## src/rtl/sync_fifo_pkg.sv

```systemverilog
// Shared definitions for the single-clock FIFO.
// Contents: default widths, DEPTH helper function, pointer/address typedefs.
// Optional feature macro used by sync_fifo_ctrl: SYNC_FIFO_FWFT_EN.
package sync_fifo_pkg;

    localparam int unsigned DSIZE_DEF = 8;
    localparam int unsigned ASIZE_DEF = 4;

    function automatic int unsigned fifo_depth(input int unsigned asize);
        return 32'd1 << asize;
    endfunction

    localparam int unsigned DEPTH_DEF = fifo_depth(ASIZE_DEF);

    // Pointers carry one extra wrap bit above the memory address.
    typedef logic [ASIZE_DEF:0]   ptr_t;
    typedef logic [ASIZE_DEF-1:0] addr_t;

endpackage

```

## src/rtl/sync_fifo_ctrl_if.sv

```systemverilog
// Producer/consumer side bundle of the single-clock FIFO.
// master: drives clr, wdata, winc, rinc, afull_th, aempty_th; observes status.
// slave : the FIFO controller; drives rdata, wfull, rempty, walmost_full,
//         ralmost_empty, count, wovf, rudf.
interface sync_fifo_ctrl_if
    import sync_fifo_pkg::*;
#(
    parameter int unsigned DSIZE = DSIZE_DEF,
    parameter int unsigned ASIZE = ASIZE_DEF
);

    logic             clr;
    logic [DSIZE-1:0] wdata;
    logic             winc;
    logic             rinc;
    logic [ASIZE:0]   afull_th;
    logic [ASIZE:0]   aempty_th;

    logic [DSIZE-1:0] rdata;
    logic             wfull;
    logic             rempty;
    logic             walmost_full;
    logic             ralmost_empty;
    logic [ASIZE:0]   count;
    logic             wovf;
    logic             rudf;

    modport master (
        output clr, wdata, winc, rinc, afull_th, aempty_th,
        input  rdata, wfull, rempty, walmost_full, ralmost_empty, count, wovf, rudf
    );

    modport slave (
        input  clr, wdata, winc, rinc, afull_th, aempty_th,
        output rdata, wfull, rempty, walmost_full, ralmost_empty, count, wovf, rudf
    );

endinterface

```

## src/rtl/sync_fifo_mem.sv

```systemverilog
// DEPTH x DSIZE dual-port storage for the single-clock FIFO.
// Synchronous write, asynchronous read, contents never reset.
// Ports: clk, we_i, waddr_i, wdata_i (write side); raddr_i, rdata_o (read side).
module sync_fifo_mem
    import sync_fifo_pkg::*;
#(
    parameter int unsigned DSIZE = DSIZE_DEF,
    parameter int unsigned ASIZE = ASIZE_DEF
) (
    input  logic             clk,
    input  logic             we_i,
    input  logic [ASIZE-1:0] waddr_i,
    input  logic [DSIZE-1:0] wdata_i,
    input  logic [ASIZE-1:0] raddr_i,
    output logic [DSIZE-1:0] rdata_o
);

    localparam int unsigned DEPTH = fifo_depth(ASIZE);

    logic [DSIZE-1:0] mem_q [DEPTH];

    always_ff @(posedge clk) begin
        if (we_i) begin
            mem_q[waddr_i] <= wdata_i;
        end
    end

    assign rdata_o = mem_q[raddr_i];

endmodule

```

## src/rtl/sync_fifo_ctrl.sv

```systemverilog
// Single-clock FIFO controller: binary wrap-bit pointers, occupancy count,
// programmable almost-full/almost-empty flags, sticky overflow/underflow,
// synchronous clear. All status is decoded from registered state.
// Ports: clk, rst_n (async, active-low), bus (sync_fifo_ctrl_if.slave).
// Macro SYNC_FIFO_FWFT_EN: first-word fall-through output register;
// undefined gives standard mode with 1-cycle read latency.
module sync_fifo_ctrl
    import sync_fifo_pkg::*;
#(
    parameter int unsigned DSIZE = DSIZE_DEF,
    parameter int unsigned ASIZE = ASIZE_DEF
) (
    input  logic             clk,
    input  logic             rst_n,
    sync_fifo_ctrl_if.slave  bus
);

    localparam logic [ASIZE:0] PTR_ONE  = {{ASIZE{1'b0}}, 1'b1};
    localparam logic [ASIZE:0] FULL_CNT = {1'b1, {ASIZE{1'b0}}};

    logic [ASIZE:0]   wptr_q, wptr_d;
    logic [ASIZE:0]   rptr_q, rptr_d;
    logic [DSIZE-1:0] rdata_q, rdata_d;
    logic             wovf_q, wovf_d;
    logic             rudf_q, rudf_d;

    logic [DSIZE-1:0] mem_rdata;
    logic [ASIZE:0]   mem_cnt;
    logic [ASIZE:0]   count;
    logic             mem_empty;
    logic             wfull;
    logic             rempty;
    logic             wr_en;
    logic             mem_rd;

    assign mem_cnt   = wptr_q - rptr_q;
    assign mem_empty = (wptr_q == rptr_q);

`ifdef SYNC_FIFO_FWFT_EN
    logic ov_q, ov_d;
    logic pop;

    // Head word lives in rdata_q; memory holds only the words behind it.
    assign count  = mem_cnt + {{ASIZE{1'b0}}, ov_q};
    assign wfull  = (count == FULL_CNT);
    assign rempty = !ov_q;
    assign pop    = bus.rinc && ov_q && !bus.clr;
    // Refill the output register whenever it is free or being popped.
    assign mem_rd = (!ov_q || pop) && !mem_empty && !bus.clr;

    always_comb begin
        ov_d = ov_q;
        if (bus.clr) begin
            ov_d = 1'b0;
        end else if (mem_rd) begin
            ov_d = 1'b1;
        end else if (pop) begin
            ov_d = 1'b0;
        end
    end

    always_ff @(posedge clk or negedge rst_n) begin
        if (!rst_n) begin
            ov_q <= 1'b0;
        end else begin
            ov_q <= ov_d;
        end
    end
`else
    assign count  = mem_cnt;
    assign wfull  = (wptr_q[ASIZE] != rptr_q[ASIZE]) &&
                    (wptr_q[ASIZE-1:0] == rptr_q[ASIZE-1:0]);
    assign rempty = mem_empty;
    assign mem_rd = bus.rinc && !rempty && !bus.clr;
`endif

    assign wr_en = bus.winc && !wfull && !bus.clr;

    always_comb begin
        wptr_d  = wptr_q;
        rptr_d  = rptr_q;
        rdata_d = rdata_q;
        wovf_d  = wovf_q;
        rudf_d  = rudf_q;
        if (bus.clr) begin
            wptr_d = '0;
            rptr_d = '0;
            wovf_d = 1'b0;
            rudf_d = 1'b0;
        end else begin
            if (wr_en) begin
                wptr_d = wptr_q + PTR_ONE;
            end
            if (mem_rd) begin
                rptr_d  = rptr_q + PTR_ONE;
                rdata_d = mem_rdata;
            end
            if (bus.winc && wfull) begin
                wovf_d = 1'b1;
            end
            if (bus.rinc && rempty) begin
                rudf_d = 1'b1;
            end
        end
    end

    always_ff @(posedge clk or negedge rst_n) begin
        if (!rst_n) begin
            wptr_q  <= '0;
            rptr_q  <= '0;
            rdata_q <= '0;
            wovf_q  <= 1'b0;
            rudf_q  <= 1'b0;
        end else begin
            wptr_q  <= wptr_d;
            rptr_q  <= rptr_d;
            rdata_q <= rdata_d;
            wovf_q  <= wovf_d;
            rudf_q  <= rudf_d;
        end
    end

    sync_fifo_mem #(
        .DSIZE (DSIZE),
        .ASIZE (ASIZE)
    ) u_mem (
        .clk     (clk),
        .we_i    (wr_en),
        .waddr_i (wptr_q[ASIZE-1:0]),
        .wdata_i (bus.wdata),
        .raddr_i (rptr_q[ASIZE-1:0]),
        .rdata_o (mem_rdata)
    );

    assign bus.rdata         = rdata_q;
    assign bus.wfull         = wfull;
    assign bus.rempty        = rempty;
    assign bus.count         = count;
    assign bus.wovf          = wovf_q;
    assign bus.rudf          = rudf_q;
    assign bus.walmost_full  = (bus.afull_th != '0) && (count >= bus.afull_th);
    assign bus.ralmost_empty = (count <= bus.aempty_th);

endmodule
```

## src/flat_wrapper.sv

```systemverilog
// flat-port wrapper written by rule: the top's interface ports become plain ports
module sync_fifo_ctrl_flat import sync_fifo_pkg::*;
#(
    parameter int unsigned DSIZE = DSIZE_DEF,
    parameter int unsigned ASIZE = ASIZE_DEF
)
  (clk, rst_n, bus_clr, bus_wdata, bus_winc, bus_rinc, bus_afull_th, bus_aempty_th, bus_rdata, bus_wfull, bus_rempty, bus_walmost_full, bus_ralmost_empty, bus_count, bus_wovf, bus_rudf);
  sync_fifo_ctrl_if #(.DSIZE(DSIZE), .ASIZE(ASIZE)) bus_i ();
  input  logic clk;
  input  logic rst_n;
  input wire logic [$bits(bus_i.clr)-1:0] bus_clr;
  input wire logic [$bits(bus_i.wdata)-1:0] bus_wdata;
  input wire logic [$bits(bus_i.winc)-1:0] bus_winc;
  input wire logic [$bits(bus_i.rinc)-1:0] bus_rinc;
  input wire logic [$bits(bus_i.afull_th)-1:0] bus_afull_th;
  input wire logic [$bits(bus_i.aempty_th)-1:0] bus_aempty_th;
  output wire logic [$bits(bus_i.rdata)-1:0] bus_rdata;
  output wire logic [$bits(bus_i.wfull)-1:0] bus_wfull;
  output wire logic [$bits(bus_i.rempty)-1:0] bus_rempty;
  output wire logic [$bits(bus_i.walmost_full)-1:0] bus_walmost_full;
  output wire logic [$bits(bus_i.ralmost_empty)-1:0] bus_ralmost_empty;
  output wire logic [$bits(bus_i.count)-1:0] bus_count;
  output wire logic [$bits(bus_i.wovf)-1:0] bus_wovf;
  output wire logic [$bits(bus_i.rudf)-1:0] bus_rudf;
  assign bus_i.clr = bus_clr;
  assign bus_i.wdata = bus_wdata;
  assign bus_i.winc = bus_winc;
  assign bus_i.rinc = bus_rinc;
  assign bus_i.afull_th = bus_afull_th;
  assign bus_i.aempty_th = bus_aempty_th;
  assign bus_rdata = bus_i.rdata;
  assign bus_wfull = bus_i.wfull;
  assign bus_rempty = bus_i.rempty;
  assign bus_walmost_full = bus_i.walmost_full;
  assign bus_ralmost_empty = bus_i.ralmost_empty;
  assign bus_count = bus_i.count;
  assign bus_wovf = bus_i.wovf;
  assign bus_rudf = bus_i.rudf;
  sync_fifo_ctrl #(.DSIZE(DSIZE), .ASIZE(ASIZE)) u_core (.clk(clk), .rst_n(rst_n), .bus(bus_i));
endmodule
```

## config.mk

```make
export PLATFORM = ihp-sg13g2
export DESIGN_NAME = sync_fifo_ctrl_flat
export DESIGN_NICKNAME = d
export VERILOG_FILES = /design/src/rtl/sync_fifo_pkg.sv /design/src/rtl/sync_fifo_ctrl_if.sv /design/src/rtl/sync_fifo_mem.sv /design/src/rtl/sync_fifo_ctrl.sv /design/src/flat_wrapper.sv
export SDC_FILE = /design/constraint.sdc
export NUM_CORES = 1
export LEC_CHECK = 0
export BUFFER_PORTS_ARGS = -buffer_cell sg13g2_buf_2
export CORE_MARGIN = 18
export CORE_UTILIZATION = 30
export DETAILED_ROUTE_END_ITERATION = 16
export GPL_ROUTABILITY_DRIVEN = 0
export MAX_ROUTING_LAYER = Metal4
export PLACE_DENSITY_LB_ADDON = 0.25
export SYNTH_ARGS = -nofsm -noshare
export SYNTH_HDL_FRONTEND = slang
export SYNTH_SLANG_ARGS = --single-unit
```

## constraint.sdc

```tcl
create_clock -name clk -period 2.13 [get_ports clk]
set_input_delay 0.426 -clock clk [delete_from_list [all_inputs] [get_ports clk]]
set_output_delay 0.426 -clock clk [all_outputs]
set_load 0.1 [all_outputs]
```

==> flow_summary.ini <==
[run_status]
status = finished, violations left
violations = fanout limit

[layout]
diodes = 0
syn_to_final_growth_pct = 23.0
fill_cells = 2607
nNetsFinal = 762
final_layout_size_suffix_gt1_share_pct = 15.5

[floorplanning]
start_util_pct = 30.2
core_area_mm2 = 0.0433
dieHeight_um = 245
rows = 55
die_area_mm2 = 0.0600
fp.dieW_um = 245
n_tap_cell = 0
io-pin-count = 42

[cts]
cts.path.max_buffers = 3
cts_tree = built
cts.root.buffer_cell = buf_8
numCtsBuffers = 49
ctsHoldBuffers = 0
path_clk_slew_ps = 30
cts_sinks = 148
insertion_delay_ps = 370
cts-htree-levels = 5

[pwr]
irDropWorstVdd_mv = 3.91
power.total_mw = 9.05
powerDensity_mw_per_mm2 = 563
leakage_nw = 1810

[drt]
ant_nets = 0
first_pass_iters = 4
drt-metal2-wl_mm = 12.9
wirelength_mm = 25.0
wl_metal3_mm = 11.9
wl_per_cell_um = 33.3
vias_per_cell = 5.85
drt_iter0_drc = 119
vias = 4378
drcViolationCount = 0
wl_metal4_um = 97

[logic_synthesis]
synth_top_area_cell = dfrbpq_1
ys_warn_count = 1
yosys.area_share.simple_pct = 4.45
syn_area_per_cell_um2 = 25.9
synth_xor_area_share_pct = 2.33
synthCells = 506
synthMuxAreaShare_pct = 30.5
yosys.cell_types.count = 31
synth_comb_area_leader = multiplexers
ys_ff_latch = 148
syn-cell-area_mm2 = 0.0131
synth.top_cell.area_share_pct = 55.4
synthTopCellsByArea = dfrbpq_1, mux2_1, mux4_1, xnor2_1, nor2_1
synth-compound-area-share_pct = 2.29
yosysSeqAreaShare_pct = 55.4

[worst_setup_path]
worst-setup-path-type = register to primary output
path_max_fanout = 6
r2r-start = u_core.wptr_q[0]
crit_start = u_core.wptr_q[0]
r2r-end = u_core.u_mem.mem_q[7][3]
crit_path_end_kind = primary output
critPathRequiredTime_ps = 1700
cp-start-kind = register
endpoint = bus_walmost_full
r2r_slack_ps = 140
critPathArrivalTime_ps = 1610
rr_worst_depth = 9

[sta]
setup_viol = 0
fmax_mhz = 490
setup_ws_ps = 91.1
whs_ps = 249
final.setup.tns_ps = 0
rsz0062_at_grt = yes
layout_min_cycle_time_ps = 2040
worstMarginPinSlew_ps = 807
slew_viol_final = 0
hold_viol_final = 0
slew_headroom_pct = 67.8
drv_fanout = 1
final.period_utilization_pct = 95.7
clock_skew_ps = 4.21

[placement]
port_buffers = 41
dp_hpwl_mm = 17.4
pre_cts_ws_ps = 97.3

[global_routing]
grt_antenna_before_repair = 0
grt_pass1_wl_mm = 37.4
grt_pass1_vias = 4907
grt_overflow = 0
grt_use_total_pct = 7.78
grt_max_degree = 17

[worst_hold_path]
hold_class = primary input to register

[flow_run]
maxCapViolCount = 0
## layout by cell type, fill, tap and decap left out, drive strengths merged
cell,n
a21o,3
a21oi,9
a221oi,3
a22oi,5
and2,3
and3,1
buf,154
dfrbpq,148
inv,24
mux2,136
mux4,40
nand2,10
nand2b,7
nand3,3
nand4,1
nor2,32
nor2b,4
nor3,5
nor4,2
o21ai,9
or2,1
tiehi,128
xnor2,17
xor2,4
## Yosys cell counts
library cell,count
nor2_1,31
nor4_2,1
or2_1,1
buf_8,8
mux4_1,40
inv_1,12
xnor2_1,17
nor3_1,4
buf_2,7
tiehi,1
nor4_1,1
a22oi_1,5
o21ai_1,9
nand2_1,10
nand3_1,3
nand2b_1,7
buf_4,11
nor2b_1,4
and2_1,2
a21o_1,3
a21oi_1,9
nor3_2,1
a221oi_1,3
and2_2,1
nor2_2,1
nand4_1,1
dfrbpq_1,148
mux2_1,136
xor2_1,4
and3_2,1
buf_1,24
## cells by family (layout without fill, tap and decap cells)
logic type,count (synthesis),after routing
AOI/OAI and AO/OA,29,29
xor gates and xnor gates,21,21
DFF,148,148
other,1,128
buffers and inverters,62,178
and+or+nand+nor,69,69
muxes,176,176
## metal layers
metal	part of all wire [%]	GRT usage [%]
Metal5	0	-
Metal4	0.39	0
Metal3	48	9.64
Metal2	52	13.2
## registers in the layout, indices dropped and copies added, names as in the netlist
register	cells
u_core.u_mem.mem_q	128
u_core.bus.rdata	8
u_core.rptr_q	5
u_core.wptr_q	5
u_core.bus.rudf	1
u_core.bus.wovf	1
## report_power, final
part           total (mW)  switching, mW  internal (mW)
Clock                3.23          0.990           2.24
Sequential           4.30          0.114           4.19
Combinational        1.52          0.826          0.695
## cell type report
| cell class | instances | area [µm²] | area share [%] |
|---|---|---|---|
| clock inverters | 12 | 65.3 | 0.406 |
| clock buffers | 49 | 1500 | 9.35 |
| multi-input cells | 295 | 5200 | 32.3 |
| tie cells | 128 | 929 | 5.77 |
| inverters | 12 | 67.1 | 0.417 |
| repair buffers | 105 | 1070 | 6.66 |
| flip-flops and latches | 148 | 7260 | 45.1 |
## worst min path at each step
| stage | startpoint | end | slack, ps | cells past startpoint |
|---|---|---|---|---|
| finish | bus_rinc | u_core.bus.rudf | 250 | 3 |
| global route | bus_rinc | u_core.bus.rudf | 220 | 3 |
| CTS | bus_rinc | u_core.bus.rudf | 230 | 3 |
| detailed placement | u_core.bus.wovf | u_core.bus.wovf | 280 | 2 |
| global placement | u_core.bus.rudf | u_core.bus.rudf | 270 | 2 |
| floorplan | u_core.u_mem.mem_q[4][1] | u_core.u_mem.mem_q[4][1] | 300 | 1 |
## worst max-delay path, stage by stage, from the launching register on
cell      delay (ps)
dfrbpq_2         190
nand2b_2         150
o21ai_1          180
a21oi_1          100
nand2_1           50
xnor2_1           90
buf_2            130
a22oi_1          100
a21oi_2          130
buf_16           120
## metrics by stage
stage / utilization [%] / instance area, µm² / instances
CTS: 36.9 / 16000 / 743
floorplan: - / 14000 / 633
finish: 37.2 / 16100 / 749
global placement: 33.2 / 14400 / 676
global route: 37.2 / 16100 / 749
detailed placement: 33.2 / 14400 / 676
## timing repair
action,in CTS,in global routing
endpoints found under the hold margin,0,0
endpoints found under the setup margin,4,3
gates resized for setup,2,10
pin swaps,2,6
setup buffers,6,6
Note: power is estimated with default switching activity, not from simulation.
